**src/rtl/clock_time_setter_if.sv**
```systemverilog
// Bus between the time-setting control stage and its neighbours: raw buttons,
// the running clock time, and the load / display outputs.
interface clock_time_setter_if;
  logic       btn_mode;
  logic       btn_up;
  logic       btn_down;
  logic [7:0] cur_hh;
  logic [7:0] cur_mm;
  logic [7:0] cur_ss;
  logic       setting;
  logic       load;
  logic [7:0] load_hh;
  logic [7:0] load_mm;
  logic [7:0] load_ss;
  logic [7:0] disp_hh;
  logic [7:0] disp_mm;
  logic [7:0] disp_ss;
  logic [7:0] blank_mask;

  modport slave (
    input  btn_mode, btn_up, btn_down, cur_hh, cur_mm, cur_ss,
    output setting, load, load_hh, load_mm, load_ss,
           disp_hh, disp_mm, disp_ss, blank_mask
  );

  modport master (
    output btn_mode, btn_up, btn_down, cur_hh, cur_mm, cur_ss,
    input  setting, load, load_hh, load_mm, load_ss,
           disp_hh, disp_mm, disp_ss, blank_mask
  );
endinterface

```
**src/rtl/clock_time_setter.sv**
```systemverilog
// Button conditioning plus set-mode FSM for the 24h clock: edits hh/mm/ss in
// BCD, blinks the field being edited and strobes a load on exit.
module clock_time_setter #(
  parameter logic [31:0] DEBOUNCE_CYCLES = 32'd500_000,
  parameter logic [31:0] BLINK_CYCLES    = 32'd12_500_000
) (
  input logic                clk,
  input logic                reset,
  clock_time_setter_if.slave bus
);
  typedef enum logic [1:0] {RUN, SET_HH, SET_MM, SET_SS} state_e;

  // Button vectors are indexed {down, up, mode}.
  logic [2:0]       sync1_q, sync1_d, sync2_q, sync2_d;
  logic [2:0]       stable_q, stable_d, prev_q, prev_d, press_q, press_d;
  logic [2:0][31:0] deb_cnt_q, deb_cnt_d;

  state_e      state_q, state_d;
  logic [7:0]  hh_q, hh_d, mm_q, mm_d, ss_q, ss_d;
  logic        load_q, load_d;
  logic [31:0] blink_cnt_q, blink_cnt_d;
  logic        phase_q, phase_d;
  logic        mode_p, up_p, dn_p, step, adj;

  function automatic logic [7:0] bcd_inc(input logic [7:0] v, input logic [7:0] lim);
    if (v == lim)         return 8'h00;
    if (v[3:0] == 4'd9)   return {v[7:4] + 4'd1, 4'd0};
    return {v[7:4], v[3:0] + 4'd1};
  endfunction

  function automatic logic [7:0] bcd_dec(input logic [7:0] v, input logic [7:0] lim);
    if (v == 8'h00)       return lim;
    if (v[3:0] == 4'd0)   return {v[7:4] - 4'd1, 4'd9};
    return {v[7:4], v[3:0] - 4'd1};
  endfunction

  // Out-of-range or non-BCD running time is captured as 00.
  function automatic logic [7:0] bcd_cap(input logic [7:0] v, input logic [7:0] lim);
    if (v[7:4] <= 4'd9 && v[3:0] <= 4'd9 && v <= lim) return v;
    return 8'h00;
  endfunction

  always_comb begin
    sync1_d   = {bus.btn_down, bus.btn_up, bus.btn_mode};
    sync2_d   = sync1_q;
    stable_d  = stable_q;
    deb_cnt_d = deb_cnt_q;
    for (int i = 0; i < 3; i++) begin
      if (sync2_q[i] == stable_q[i]) begin
        deb_cnt_d[i] = '0;
      end else if (deb_cnt_q[i] == DEBOUNCE_CYCLES - 32'd1) begin
        stable_d[i]  = ~stable_q[i];
        deb_cnt_d[i] = '0;
      end else begin
        deb_cnt_d[i] = deb_cnt_q[i] + 32'd1;
      end
    end
    prev_d  = stable_q;
    press_d = stable_q & ~prev_q;
  end

  assign mode_p = press_q[0];
  assign up_p   = press_q[1];
  assign dn_p   = press_q[2];
  assign step   = up_p ^ dn_p;

  always_comb begin
    state_d = state_q;
    hh_d    = hh_q;
    mm_d    = mm_q;
    ss_d    = ss_q;
    load_d  = 1'b0;
    adj     = 1'b0;
    case (state_q)
      RUN: if (mode_p) begin
        state_d = SET_HH;
        hh_d    = bcd_cap(bus.cur_hh, 8'h23);
        mm_d    = bcd_cap(bus.cur_mm, 8'h59);
        ss_d    = bcd_cap(bus.cur_ss, 8'h59);
      end
      SET_HH: if (mode_p) state_d = SET_MM;
              else if (step) begin
                adj  = 1'b1;
                hh_d = up_p ? bcd_inc(hh_q, 8'h23) : bcd_dec(hh_q, 8'h23);
              end
      SET_MM: if (mode_p) state_d = SET_SS;
              else if (step) begin
                adj  = 1'b1;
                mm_d = up_p ? bcd_inc(mm_q, 8'h59) : bcd_dec(mm_q, 8'h59);
              end
      SET_SS: if (mode_p) begin
                state_d = RUN;
                load_d  = 1'b1;
              end else if (step) begin
                adj  = 1'b1;
                ss_d = up_p ? bcd_inc(ss_q, 8'h59) : bcd_dec(ss_q, 8'h59);
              end
      default: state_d = RUN;
    endcase
  end

  // Any edit or field change restarts the blink with the field visible.
  always_comb begin
    blink_cnt_d = blink_cnt_q + 32'd1;
    phase_d     = phase_q;
    if (state_q == RUN || state_d != state_q || adj) begin
      blink_cnt_d = '0;
      phase_d     = 1'b0;
    end else if (blink_cnt_q == BLINK_CYCLES - 32'd1) begin
      blink_cnt_d = '0;
      phase_d     = ~phase_q;
    end
  end

  always_ff @(posedge clk) begin
    if (reset) begin
      sync1_q     <= '0;
      sync2_q     <= '0;
      stable_q    <= '0;
      prev_q      <= '0;
      press_q     <= '0;
      deb_cnt_q   <= '0;
      state_q     <= RUN;
      hh_q        <= '0;
      mm_q        <= '0;
      ss_q        <= '0;
      load_q      <= 1'b0;
      blink_cnt_q <= '0;
      phase_q     <= 1'b0;
    end else begin
      sync1_q     <= sync1_d;
      sync2_q     <= sync2_d;
      stable_q    <= stable_d;
      prev_q      <= prev_d;
      press_q     <= press_d;
      deb_cnt_q   <= deb_cnt_d;
      state_q     <= state_d;
      hh_q        <= hh_d;
      mm_q        <= mm_d;
      ss_q        <= ss_d;
      load_q      <= load_d;
      blink_cnt_q <= blink_cnt_d;
      phase_q     <= phase_d;
    end
  end

  always_comb begin
    bus.blank_mask = 8'h00;
    case (state_q)
      SET_HH:  bus.blank_mask = {{2{phase_q}}, 6'b0};
      SET_MM:  bus.blank_mask = {3'b0, {2{phase_q}}, 3'b0};
      SET_SS:  bus.blank_mask = {6'b0, {2{phase_q}}};
      default: bus.blank_mask = 8'h00;
    endcase
  end

  assign bus.setting = (state_q != RUN);
  assign bus.load    = load_q;
  assign bus.load_hh = hh_q;
  assign bus.load_mm = mm_q;
  assign bus.load_ss = ss_q;
  assign bus.disp_hh = bus.setting ? hh_q : bus.cur_hh;
  assign bus.disp_mm = bus.setting ? mm_q : bus.cur_mm;
  assign bus.disp_ss = bus.setting ? ss_q : bus.cur_ss;
endmodule

```
**src/flat_wrapper.sv**
```systemverilog
// flat-port wrapper written by rule: the top's interface ports become plain ports
module clock_time_setter_flat 
#(
  parameter logic [31:0] DEBOUNCE_CYCLES = 32'd500_000,
  parameter logic [31:0] BLINK_CYCLES    = 32'd12_500_000
)
  (clk, reset, bus_btn_mode, bus_btn_up, bus_btn_down, bus_cur_hh, bus_cur_mm, bus_cur_ss, bus_setting, bus_load, bus_load_hh, bus_load_mm, bus_load_ss, bus_disp_hh, bus_disp_mm, bus_disp_ss, bus_blank_mask);
  clock_time_setter_if bus_i ();
  input logic clk;
  input logic reset;
  input wire logic [$bits(bus_i.btn_mode)-1:0] bus_btn_mode;
  input wire logic [$bits(bus_i.btn_up)-1:0] bus_btn_up;
  input wire logic [$bits(bus_i.btn_down)-1:0] bus_btn_down;
  input wire logic [$bits(bus_i.cur_hh)-1:0] bus_cur_hh;
  input wire logic [$bits(bus_i.cur_mm)-1:0] bus_cur_mm;
  input wire logic [$bits(bus_i.cur_ss)-1:0] bus_cur_ss;
  output wire logic [$bits(bus_i.setting)-1:0] bus_setting;
  output wire logic [$bits(bus_i.load)-1:0] bus_load;
  output wire logic [$bits(bus_i.load_hh)-1:0] bus_load_hh;
  output wire logic [$bits(bus_i.load_mm)-1:0] bus_load_mm;
  output wire logic [$bits(bus_i.load_ss)-1:0] bus_load_ss;
  output wire logic [$bits(bus_i.disp_hh)-1:0] bus_disp_hh;
  output wire logic [$bits(bus_i.disp_mm)-1:0] bus_disp_mm;
  output wire logic [$bits(bus_i.disp_ss)-1:0] bus_disp_ss;
  output wire logic [$bits(bus_i.blank_mask)-1:0] bus_blank_mask;
  assign bus_i.btn_mode = bus_btn_mode;
  assign bus_i.btn_up = bus_btn_up;
  assign bus_i.btn_down = bus_btn_down;
  assign bus_i.cur_hh = bus_cur_hh;
  assign bus_i.cur_mm = bus_cur_mm;
  assign bus_i.cur_ss = bus_cur_ss;
  assign bus_setting = bus_i.setting;
  assign bus_load = bus_i.load;
  assign bus_load_hh = bus_i.load_hh;
  assign bus_load_mm = bus_i.load_mm;
  assign bus_load_ss = bus_i.load_ss;
  assign bus_disp_hh = bus_i.disp_hh;
  assign bus_disp_mm = bus_i.disp_mm;
  assign bus_disp_ss = bus_i.disp_ss;
  assign bus_blank_mask = bus_i.blank_mask;
  clock_time_setter #(.DEBOUNCE_CYCLES(DEBOUNCE_CYCLES), .BLINK_CYCLES(BLINK_CYCLES)) u_core (.clk(clk), .reset(reset), .bus(bus_i));
endmodule
```
**config.mk**
```make
export PLATFORM = ihp-sg13g2
export DESIGN_NAME = clock_time_setter_flat
export DESIGN_NICKNAME = d
export VERILOG_FILES = /design/src/rtl/clock_time_setter_if.sv /design/src/rtl/clock_time_setter.sv /design/src/flat_wrapper.sv
export SDC_FILE = /design/constraint.sdc
export NUM_CORES = 1
export LEC_CHECK = 0
export ABC_CLOCK_PERIOD_IN_PS = 1400
export BUFFER_PORTS_ARGS = -buffer_cell sg13g2_buf_2
export CAP_MARGIN = 10
export CELL_PAD_IN_SITES_DETAIL_PLACEMENT = 0
export CELL_PAD_IN_SITES_GLOBAL_PLACEMENT = 2
export CORE_UTILIZATION = 37
export DETAILED_ROUTE_END_ITERATION = 8
export GPL_TIMING_DRIVEN = 0
export PLACE_DENSITY = 0.83
export SKIP_LAST_GASP = 1
export SYNTH_ARGS = -nofsm -noshare
export SYNTH_HDL_FRONTEND = slang
export SYNTH_SLANG_ARGS = --single-unit
```
**constraint.sdc**
```tcl
create_clock -name clk -period 1.4 [get_ports clk]
set_input_delay 0.07 -clock clk [delete_from_list [all_inputs] [get_ports clk]]
set_output_delay 0.07 -clock clk [all_outputs]
set_load 0.05 [all_outputs]
```
# After elaboration in Yosys (flattened, before gate mapping)
# Index checks and enable logic that the tools add are counted.
[classes] add_sub_neg=16 magnitude_cmp=9 n_eq_ne=30 n_mux=121 n_bitwise=11 reduce_logical=35
[op_table] op="8-bit two-way mux" n=45
[op_table] op="32-bit by 1-bit adder with 32-bit output, second input constant" n=4
[op_table] op="32-bit by 19-bit equality test with 1-bit output, second input constant" n=3
[op_table] op="1-bit two-way mux" n=67
[op_table] op="8-bit case mux with 2 select lines" n=3
[op_table] op="32-bit by 24-bit equality test with 1-bit output, second input constant" n=1
[op_table] op="4-bit by 1-bit adder with 4-bit output, second input constant" n=6
[op_table] op="4-bit <= comparator, second input constant" n=6
[op_table] op="8-bit zero test" n=3
[op_table] op="8-bit case mux with 3 select lines" n=1
[op_table] op="4-bit by 1-bit subtractor with 4-bit output, second input constant" n=6
[op_table] op="6-bit AND reduction" n=3
[op_table] op="8-bit by 7-bit equality test with 1-bit output, second input constant" n=2
[op_table] op="8-bit by 7-bit <= comparator with 1-bit output, second input constant" n=2
[op_table] op="3-bit OR reduction" n=5
[op_table] op="4-bit equality test, second input constant" n=3
[op_table] op="4-bit zero test" n=3
[op_table] op="4-bit by 1-bit != test with 1-bit output, second input constant" n=3
[op_table] op="4-bit != test, second input constant" n=3
[op_table] op="4-bit AND reduction" n=3
[op_table] op="8-bit by 6-bit equality test with 1-bit output, second input constant" n=1
[op_table] op="8-bit by 6-bit <= comparator with 1-bit output, second input constant" n=1
[op_table] op="2-bit two-way mux" n=4
[op_table] op="2-bit by 1-bit != test with 1-bit output, second input constant" n=4
[op_table] op="16 further kinds" n=40
[word_totals] reg_bits=171 inputBits=29 out_inout_bits=58 word_cells=242

# Longest topological paths before layout
# Gate-level depths: netlist (run 1).
[depth] depth_word=15 ltp_mapped=9 depth_no_buf=6

# Worst setup path before layout (run 1)
# OpenSTA, ideal clock, no wires.
[synth_path] kind="register to register" start="register u_core.hh_q[5] (netlist: u_core.bus.load_hh[5])" end="register u_core.hh_q[6] (netlist: u_core.bus.load_hh[6])" arrival_ns=1.236 t_required_ns=1.278 slack_ns=0.042 stages_incl_launch_ff=8 period_less_slack_ns=1.358 path_cell_list="dfrbpq_1 > buf_1 > nor2b_1 > nand4_1 > and4_1 > nor3_2 > nor2b_1 > o21ai_1"
[synth_between] elab_chain_cells=10 elab_cells_between_ends=25
[synth_rtl] item="start, declared" line_no="clock_time_setter.sv:19" rtl="logic [7:0] hh_q, hh_d, mm_q, mm_d, ss_q, ss_d;"
[synth_rtl] item="start signal, assigned" line_no="clock_time_setter.sv:138" rtl="hh_q <= hh_d;"
[synth_rtl] item="8-bit by 6-bit equality test with 1-bit output / 8-bit zero test (equally long branches)" line_no="clock_time_setter.sv:26, clock_time_setter.sv:32"
[synth_rtl] item="1-bit two-way mux (on tied branches)" line_no="clock_time_setter.sv:26, clock_time_setter.sv:32"
[synth_rtl] item="1-bit two-way mux" line_no="clock_time_setter.sv:82" rtl="else if (step) begin"
[synth_rtl] item="1-bit two-way mux" line_no="clock_time_setter.sv:81" rtl="SET_HH: if (mode_p) state_d = SET_MM;"
[synth_rtl] item="1-bit two-way mux" line_no="clock_time_setter.sv:74" rtl="case (state_q)"
[synth_rtl] item="8-bit two-way mux (on tied branches)" line_no="clock_time_setter.sv:27, clock_time_setter.sv:33"
[synth_rtl] item="8-bit two-way mux" line_no="clock_time_setter.sv:84" rtl="hh_d = up_p ? bcd_inc(hh_q, 8'h23) : bcd_dec(hh_q, 8'h23);"
[synth_rtl] item="8-bit two-way mux" line_no="clock_time_setter.sv:82"
[synth_rtl] item="8-bit two-way mux" line_no="clock_time_setter.sv:81"
[synth_rtl] item="8-bit case mux with 2 select lines" line_no="clock_time_setter.sv:74"
# Parallel ways exist; a longest one is shown, timed or not. The select of a mux whose other input is x is not followed.
# A chain may end at the register's enable or synchronous reset.

# Worst setup path in the final report (run 1)
[layout_path] start="register u_core.blink_cnt_q[17]" end="register u_core.phase_q"
[layout_between] elab_chain_cells=1
[layout_rtl] item="start, declared" line_no="clock_time_setter.sv:21" rtl="logic [31:0] blink_cnt_q, blink_cnt_d;"
[layout_rtl] item="start signal, assigned" line_no="clock_time_setter.sv:142" rtl="blink_cnt_q <= blink_cnt_d;"
[layout_rtl] item="32-bit by 24-bit equality test with 1-bit output" line_no="clock_time_setter.sv:109" rtl="end else if (blink_cnt_q == BLINK_CYCLES - 32'd1) begin"
[layout_rtl] item="end signal, assigned" line_no="clock_time_setter.sv:143" rtl="phase_q <= phase_d;"
[layout_rtl] item="end, declared" line_no="clock_time_setter.sv:22" rtl="logic phase_q, phase_d;"
# Every way passes these cells.

==> flow_summary.toml, run 1 <==
[drt]
ant_nets = 0
via_count = 8453
drtIter0Drc = 350
drt-wirelength-per-cell_um = 22.3
routed_wl_um = 35000
drtPass1Iterations = 5
detail_route.drc_violations = 0
via_per_inst = 5.39

[outcome]
status = "complete, but fails checks"
violations = "fanout limit, setup timing"

[floorplan]
fp.dieW_um = 254
initial_core_util_pct = 37.8
fp.dieArea_um2 = 64700
num_rows = 57
io_pins = 87
dieHeight_um = 254
core_area_um2 = 47200
tap_cells = 0

[synthesis]
netlist_instances = 1095
synth_flop_cell = "dfrbpq_1"
syn_area_um2 = 17800
synth-seq-cells = 171
ys_seq_area_share_pct = 47.0
syn-mean-instance-area_um2 = 16.3
yosysUniqueCellTypes = 36
yosysWarningCount = 1

[grt]
grt_max_degree = 17
grt_use_total_pct = 7.05
antenna_found_initial = 0
overflow = 0
grt_pass1_vias = 8496
grt_pass1_wl_um = 54700

[timing]
worst-slew-pin-transition_ps = 255
drv_fanout = 1
maxSlewViolCount = 0
rsz0062_at_grt = "true"
holdWs_ps = 47.9
setup_viol = 1
slew_headroom_pct = 89.8
period_needed_ps = 1450
timing.final.crit_share_pct = 104
tns_ps = -52.3
setup_ws_ps = -52.3
finalClockSkew_ps = 6.95
hold_violations = 0
max_freq_mhz = 689

[power_and_ir_drop]
power_leakage_nw = 1580
report.power.total_mw = 12.0
peakVddDrop_uv = 7600
power_density_nw_per_um2 = 499

[worst_setup_path]
path_delay_family = "simple AND/OR/NAND/NOR gates"
crit_top_cell = "buf_1"
arrival_ps = 1700
path_class = "reg -> reg"
worstPathRequired_ps = 1650
cp_cell_sequence = "and4_2 > nand3_1 > nor4_2 > buf_1 > buf_1 > buf_1 > buf_1 > buf_1 > buf_1 > xnor2_1 > nor2_1"
max_stage_delay_ps = 220
cp_max_fo = 5
timing.critical_path.from = "u_core.blink_cnt_q[17]"
crit_buf_inv = 6
cp-end-kind = "flop"
critPathSlowestCell = "dfrbpq_1"
critPathLaunchType = "flop"
reg2reg_from = "u_core.blink_cnt_q[17]"

[hold_path]
holdCritPathClass = "in -> reg"
hold_start = "bus_cur_ss[7]"

[layout]
finalNonFillerCells = 1567
mostFrequentLayoutCells = "tiehi, dfrbpq_1, nor2_1"
final_common_cell = "tiehi"
num_antenna_cells = 0
area_growth_pct = 35.4
final_nets = 1587
regArea_um2 = 8410
fin_util_pct = 51.1
final_area_um2 = 24100
multi_input_area_um2 = 8630
drive_gt1_share_pct = 21.8
fillers = 2715

[clock_tree]
clkSinkCount = 171
clk_pin_slew_ps = 30
cts_root_buf = "buf_8"
cts_buffers = 49
clockBufferDepth = 3
clock_latency_ps = 370
cts_tree = "done"
htree_levels = 5

[placement]
post-place-ws_ps = -499
dpl_cell_area_um2 = 20100
dp_cells = 1391
dp_hpwl_um = 25500
place_congestion = 0.498
place.port_buffers = 83

[flow_run]
cap_violations = 0
==> final cells by class <==
cell class	count	share of cell area, %
multi-input combinational	798	35.8
tie	173	5.21
inverter	30	0.677
clock buffer	49	6.24
timing repair buffer	254	12.7
sequential	171	34.9
clock inverter	11	0.248
buffer	81	4.25
==> power breakdown <==
part           switching [mW]  internal, mW
Combinational           0.223         0.158
Sequential            0.00323          6.63
Clock                    1.62          3.41
Total                    1.84          10.2
==> registers in the layout, indices dropped and copies added, names as in the netlist <==
| name | flops |
|---|---|
| u_core.blink_cnt_q | 32 |
| u_core.bus.load | 1 |
| u_core.bus.load_hh | 8 |
| u_core.bus.load_mm | 8 |
| u_core.bus.load_ss | 8 |
| u_core.deb_cnt_q | 96 |
| u_core.phase_q | 1 |
| u_core.press_q | 3 |
| u_core.prev_d | 3 |
| u_core.prev_q | 3 |
| u_core.state_q | 2 |
| u_core.sync1_q | 3 |
| u_core.sync2_q | 3 |
==> routing by layer <==
layer | GRT usage (%) | wire length, µm | vias to the layer above
Metal5 | 0 | 0 | -
Metal4 | 0.0268 | 847 | 0
Metal3 | 11.3 | 15400 | 127
Metal2 | 17.5 | 18800 | 3713
Metal1 | - | - | 4613
==> Yosys cell counts, drive strengths merged, types with 14 or more instances <==
master / number / area, µm²
and2: 31 / 281
a221oi: 15 / 218
nand2: 63 / 457
inv: 30 / 163
buf: 94 / 911
dfrbpq: 171 / 8380
nand4: 45 / 490
mux2: 16 / 290
xor2: 81 / 1180
nor4: 33 / 435
and4: 14 / 203
xnor2: 57 / 827
nor2: 176 / 1390
nand3: 53 / 481
nand2b: 21 / 191
nor3: 36 / 341
o21ai: 50 / 454
a21oi: 43 / 390
nor2b: 22 / 200
==> kinds of logic (layout without fill, tap and decap cells) <==
kind of cell,count (synthesis),in the layout,share of synthesized area (%)
buffers and inverters,124,425,6.03
XOR/XNOR,138,138,11.2
AND/OR/NAND/NOR,521,521,26.9
AO/OA/AOI/OAI,122,122,6.85
flip-flops,171,171,47.0
other,2,173,0.0815
multiplexers,17,17,1.84
==> repair_timing <==
action / 4_1_cts / 5_1_grt
hold endpoints to repair: 24 / 1
pin swaps: 51 / 63
gates resized for setup: 129 / 94
setup buffers: 56 / 54
hold buffers: 23 / 1
endpoints found under the setup margin: 165 / 156
==> path summary, 6_finish.rpt <==
check / endpoint / cells past startpoint / slack [ps]
hold reg to reg: u_core.press_q[2] / 1 / 220
hold / removal: u_core.bus.load_ss[0] / 6 / 50
setup / recovery: u_core.phase_q / 11 / -50
setup reg to reg: u_core.phase_q / 11 / -50
==> worst register-to-register path, stage by stage, from the launching register on <==
cell and delay, ps:
dfrbpq_1 220, and4_2 210, nand3_1 160, nor4_2 170
buf_1 110, buf_1 70, buf_1 70, buf_1 60
buf_1 70, buf_1 70, xnor2_1 80, nor2_1 40
Power figures use the tool's default switching activity.
==> run 2: changes to the inputs <==
--- a/config.mk
+++ b/config.mk
@@ -5,15 +5,17 @@
 export SDC_FILE = /design/constraint.sdc
 export NUM_CORES = 1
 export LEC_CHECK = 0
-export ABC_CLOCK_PERIOD_IN_PS = 1400
+export ABC_CLOCK_PERIOD_IN_PS = 1500
 export BUFFER_PORTS_ARGS = -buffer_cell sg13g2_buf_2
 export CAP_MARGIN = 10
 export CELL_PAD_IN_SITES_DETAIL_PLACEMENT = 0
 export CELL_PAD_IN_SITES_GLOBAL_PLACEMENT = 2
-export CORE_UTILIZATION = 37
+export CORE_MARGIN = 18
+export CORE_UTILIZATION = 41
 export DETAILED_ROUTE_END_ITERATION = 8
 export GPL_TIMING_DRIVEN = 0
-export PLACE_DENSITY = 0.83
+export PLACE_DENSITY = 0.87
+export REMOVE_ABC_BUFFERS = 1
 export SKIP_LAST_GASP = 1
 export SYNTH_ARGS = -nofsm -noshare
 export SYNTH_HDL_FRONTEND = slang
==> constraint.sdc (replaced) <==
create_clock -name clk -period 1.5 [get_ports clk]
set_input_delay 0.075 -clock clk [delete_from_list [all_inputs] [get_ports clk]]
set_output_delay 0.075 -clock clk [all_outputs]
set_load 0.05 [all_outputs]
==> flow_summary.toml, run 2 (synthesis results as in run 1) <==
[outcome]
status = "complete, but fails checks"
violations = "fanout limit"

[floorplan]
initial_core_util_pct = 42.0
tap_cells = 0
num_rows = 54
dieHeight_um = 244
fp.dieArea_um2 = 59700
io_pins = 87
fp.dieW_um = 244
core_area_um2 = 42400

[grt]
grt_max_degree = 17
grt_pass1_vias = 8243
antenna_found_initial = 0
grt_use_total_pct = 7.09
overflow = 0
grt_pass1_wl_um = 51000

[drt]
via_per_inst = 5.50
drt-wirelength-per-cell_um = 22.1
detail_route.drc_violations = 0
drtIter0Drc = 422
ant_nets = 0
routed_wl_um = 32200
drtPass1Iterations = 4
via_count = 8017

[worst_setup_path]
cp_max_fo = 8
worstPathRequired_ps = 1420
arrival_ps = 1370
cp-end-kind = "primary output"
path_class = "reg -> out"
crit_buf_inv = 4
critPathSlowestCell = "dfrbpq_1"
path_delay_family = "buffers and inverters"
crit_top_cell = "buf_4"
critPathLaunchType = "flop"
max_stage_delay_ps = 210
cp_cell_sequence = "buf_4 > nor2_1 > buf_2 > buf_4 > o21ai_1 > buf_4"

[flow_run]
cap_violations = 0

[power_and_ir_drop]
clkPwrFrac_pct = 42.0
combPwrFrac_pct = 2.7
pwr-share-seq_pct = 55.3
power_leakage_nw = 1380
p_switching_mw = 1.71
p_sw_share_pct = 15.3
peakVddDrop_uv = 9880
power_density_nw_per_um2 = 506
intPower_mw = 9.47

[timing]
finalClockSkew_ps = 6.93
setup_viol = 0
max_freq_mhz = 693
worst-slew-pin-transition_ps = 395
drv_fanout = 1
hold_violations = 0
rsz0062_at_grt = "true"
setup_ws_ps = 57.5
timing.final.crit_share_pct = 96.2
maxSlewViolCount = 0
period_needed_ps = 1440
holdWs_ps = 20.9
slew_headroom_pct = 84.3

[placement]
dpl_cell_area_um2 = 19400
dp_hpwl_um = 23500
post-place-ws_ps = -282
place_congestion = 0.458
place.port_buffers = 84
dp_cells = 1329

[layout]
area_growth_pct = 24.1
drive_gt1_share_pct = 16.7
fin_util_pct = 52.1
finalNonFillerCells = 1458
largest_reg_flops = 96
num_antenna_cells = 0
final_area_um2 = 22100
final_common_cell = "tiehi"
largest-register = "u_core.deb_cnt_q"
final_nets = 1478
mostFrequentLayoutCells = "tiehi, dfrbpq_1, nor2_1"
top_regs = "u_core.deb_cnt_q (96), u_core.blink_cnt_q (32)"

[clock_tree]
cts_buffers = 49
clockBufferDepth = 3
htree_levels = 5
cts_root_buf = "buf_8"
clk_pin_slew_ps = 30
clkSinkCount = 171
cts_tree = "done"
clock_latency_ps = 370

[hold_path]
holdCritPathClass = "in -> reg"
run 2: tightest hold or removal path, stage by stage:
cell	delay, ps
buf_2	80
a221oi_1	120
a221oi_1	70
run 2: layer usage:
metal   track usage [%]  up-vias  wire length, µm
Metal5                0        -                0
Metal4                0        0              324
Metal3             11.5       68            14300
Metal2             17.5     3564            17600
Metal1                -     4385                -
run 2: layout make-up:
| cell class | count | area, µm² |
|---|---|---|
| flip-flops and latches | 171 | 8390 |
| clock buffers | 49 | 1500 |
| multi-input cells | 798 | 8470 |
| clock inverters | 11 | 59.9 |
| repair buffers | 226 | 2280 |
| tie cells | 173 | 1260 |
| fillers | 2436 | 20300 |
| inverters | 30 | 163 |
run 2: path summary, 6_finish.rpt:
kind,start,end,slack [ps],cells past startpoint
max,u_core.state_q[0],bus_disp_ss[3],60,6
min,bus_cur_ss[6],u_core.bus.load_ss[6],20,3
max reg2reg,u_core.press_q[1],u_core.bus.load_mm[6],90,8
min reg2reg,u_core.prev_q[0],u_core.press_q[0],230,1
run 2: through the flow:
| stage | total power, mW | setup TNS (ps) |
|---|---|---|
| after global routing | 11.5 | -129 |
| after detailed placement | 6.49 | -20330 |
| after global placement | 6.48 | -120990 |
| final | 11.2 | 0 |
| after floorplan | 6.39 | -35260 |
| after CTS | 11.3 | -22.7 |
run 2: power groups by stage:
stage | Combinational, mW | Clock, mW | Sequential, mW
after detailed placement | 0.250 | 0 | 6.24
after global placement | 0.239 | 0 | 6.24
after CTS | 0.290 | 4.79 | 6.19
final | 0.298 | 4.70 | 6.19
after floorplan | 0.151 | 0 | 6.24
after global routing | 0.328 | 5.00 | 6.18
run 2: repair_timing:
item,CTS,global route
gates cloned,0,0
hold endpoints to repair,17,0
setup buffers,23,33
gates resized for setup,46,44
hold buffers,19,0
endpoints found under the setup margin,148,133
pin swaps,16,17
==> run 3: changes to the inputs <==
--- a/config.mk
+++ b/config.mk
@@ -6,12 +6,12 @@
 export NUM_CORES = 1
 export LEC_CHECK = 0
 export ABC_CLOCK_PERIOD_IN_PS = 1500
-export BUFFER_PORTS_ARGS = -buffer_cell sg13g2_buf_2
+export BUFFER_PORTS_ARGS = -buffer_cell sg13g2_buf_4
 export CAP_MARGIN = 10
-export CELL_PAD_IN_SITES_DETAIL_PLACEMENT = 0
-export CELL_PAD_IN_SITES_GLOBAL_PLACEMENT = 2
+export CELL_PAD_IN_SITES_DETAIL_PLACEMENT = 1
+export CELL_PAD_IN_SITES_GLOBAL_PLACEMENT = 1
 export CORE_MARGIN = 18
-export CORE_UTILIZATION = 41
+export CORE_UTILIZATION = 49
 export DETAILED_ROUTE_END_ITERATION = 8
 export GPL_TIMING_DRIVEN = 0
 export PLACE_DENSITY = 0.87
==> flow_summary.toml, run 3 (synthesis results as in run 1) <==
[placement]
dpl_cell_area_um2 = 19900
place.port_buffers = 84
place_congestion = 0.460
dp_cells = 1330
dp_hpwl_um = 26000

[worst_setup_path]
arrival_ps = 1790
timing.critical_path.from = "u_core.deb_cnt_q[64]"
path_class = "reg -> reg"
rr_endpoint = "u_core.deb_cnt_q[83]"
worstPathRequired_ps = 1750
cp-end-kind = "flop"
reg2reg_from = "u_core.deb_cnt_q[64]"
crit_path_end = "u_core.deb_cnt_q[83]"
cp_max_fo = 6
critPathLaunchType = "flop"
reg2reg_depth = 7
r2r_slack_ps = -40

[grt]
antenna_found_initial = 0
busiest_layer = "Metal2"
use_metal2_pct = 30.4
use_metal4_pct = 0.257
grt_max_degree = 17
overflow = 0
grt_pass1_vias = 8964
grt_use_metal3_pct = 13.7
grt_use_total_pct = 10.6
grt_pass1_wl_um = 64200

[drt]
drtIter0Drc = 825
drt-wirelength-per-cell_um = 33.8
detail_route.drc_violations = 0
via_count = 9888
routed-wl-metal3_um = 18100
wl_metal4_um = 4070
via_per_inst = 6.59
drtPass1Iterations = 5
routed_wl_um = 50700
wl_metal2_um = 28400
ant_nets = 0

[timing]
finalClockSkew_ps = 11.3
setup_viol = 30
maxSlewViolCount = 0
drv_fanout = 1
worst-slew-pin-transition_ps = 335
rsz0062_at_grt = "true"
max_freq_mhz = 648
slew_headroom_pct = 86.7
setup_ws_ps = -43.7
hold_violations = 0
period_needed_ps = 1540
timing.final.crit_share_pct = 103

[floorplan]
io_pins = 87
fp.dieArea_um2 = 51400
num_rows = 50
dieHeight_um = 227
core_area_um2 = 35900
tap_cells = 0
fp.dieW_um = 227
initial_core_util_pct = 49.6

[clock_tree]
cts_root_buf = "buf_8"
clk_pin_slew_ps = 30
clkSinkCount = 171
htree_levels = 5
cts_tree = "done"
cts_buffers = 49
clockBufferDepth = 3
clock_latency_ps = 380

[layout]
regArea_um2 = 8400
num_antenna_cells = 0
final_area_um2 = 23100
final_nets = 1520
drive_gt1_share_pct = 18.1
final_common_cell = "tiehi"
area_growth_pct = 29.8
mostFrequentLayoutCells = "tiehi, dfrbpq_1, nor2_1"
top_regs = "u_core.deb_cnt_q (96), u_core.blink_cnt_q (32)"
multi_input_area_um2 = 8530
largest_reg_flops = 96
finalNonFillerCells = 1500
fillers = 2305
largest-register = "u_core.deb_cnt_q"

[flow_run]
cap_violations = 0

[outcome]
status = "complete, but fails checks"
violations = "fanout limit, setup timing"

[power_and_ir_drop]
peakVddDrop_uv = 21700
power_leakage_nw = 779
power_density_nw_per_um2 = 496

[hold_path]
holdCritPathClass = "in -> reg"
==> run 3: cell types whose count changed in the layout (fill, tap and decap cells not counted), sizes merged <==
cell	change
buf	+40
dlygate4sd3	+2
==> run 3: critical path, cell delays in order (launching register included) <==
cell,delay [ps]
dfrbpq_1,230
nand3_1,180
nor2_1,230
nand2_1,190
nor3_2,160
or3_2,180
buf_1,160
nor2_1,80
==> run 3: per-stage QoR <==
stage	TNS (ps)	worst slack [ps]	total power [mW]	utilization, %	hold WS (ps)
after floorplan	-35260	-710	6.39	-	128
after global placement	-116110	-1660	6.51	53.9	217
after detailed placement	-20510	-557	6.52	55.4	222
after CTS	-394	-48.7	11.3	62.2	6.04
after global routing	-8990	-145	11.7	64.3	10.8
final	-475	-43.7	11.5	64.3	24.4
==> run 3: layer usage <==
layer | up-vias | share of wire (%)
Metal1 | 4493 | -
Metal5 | - | 0.075
Metal2 | 4860 | 56
Metal3 | 527 | 36
Metal4 | 8 | 8.0
==> run 3: timing repair <==
item / CTS / global route
endpoints found under the hold margin: 21 / 0
setup endpoints to repair: 158 / 133
pin swaps: 21 / 65
gates resized for setup: 60 / 64
setup buffers: 39 / 57
hold buffers: 21 / 0
==> run 3: worst min-delay path by stage <==
stage	start	to	cells past startpoint
floorplan	reset	u_core.bus.load_ss[0]	1
global placement	u_core.prev_q[1]	u_core.press_q[1]	1
detailed placement	u_core.prev_q[1]	u_core.press_q[1]	1
CTS	bus_cur_hh[6]	u_core.bus.load_hh[5]	4
global route	bus_cur_hh[6]	u_core.bus.load_hh[5]	4
finish	bus_cur_hh[7]	u_core.bus.load_hh[5]	4
==> run 3: cell type report <==
cell class | count | area share [%]
multi-input cells | 798 | 36.9
flip-flops and latches | 171 | 36.4
repair buffers | 268 | 13.9
clock buffers | 49 | 6.51
tie cells | 173 | 5.43
inverters | 30 | 0.706
clock inverters | 11 | 0.259
==> run 3: power breakdown <==
part / internal, mW / total [mW] / switching [mW]
Clock: 3.19 / 4.91 / 1.72
Sequential: 6.18 / 6.19 / 0.00448
Combinational: 0.139 / 0.369 / 0.230
Total: 9.51 / 11.5 / 1.95
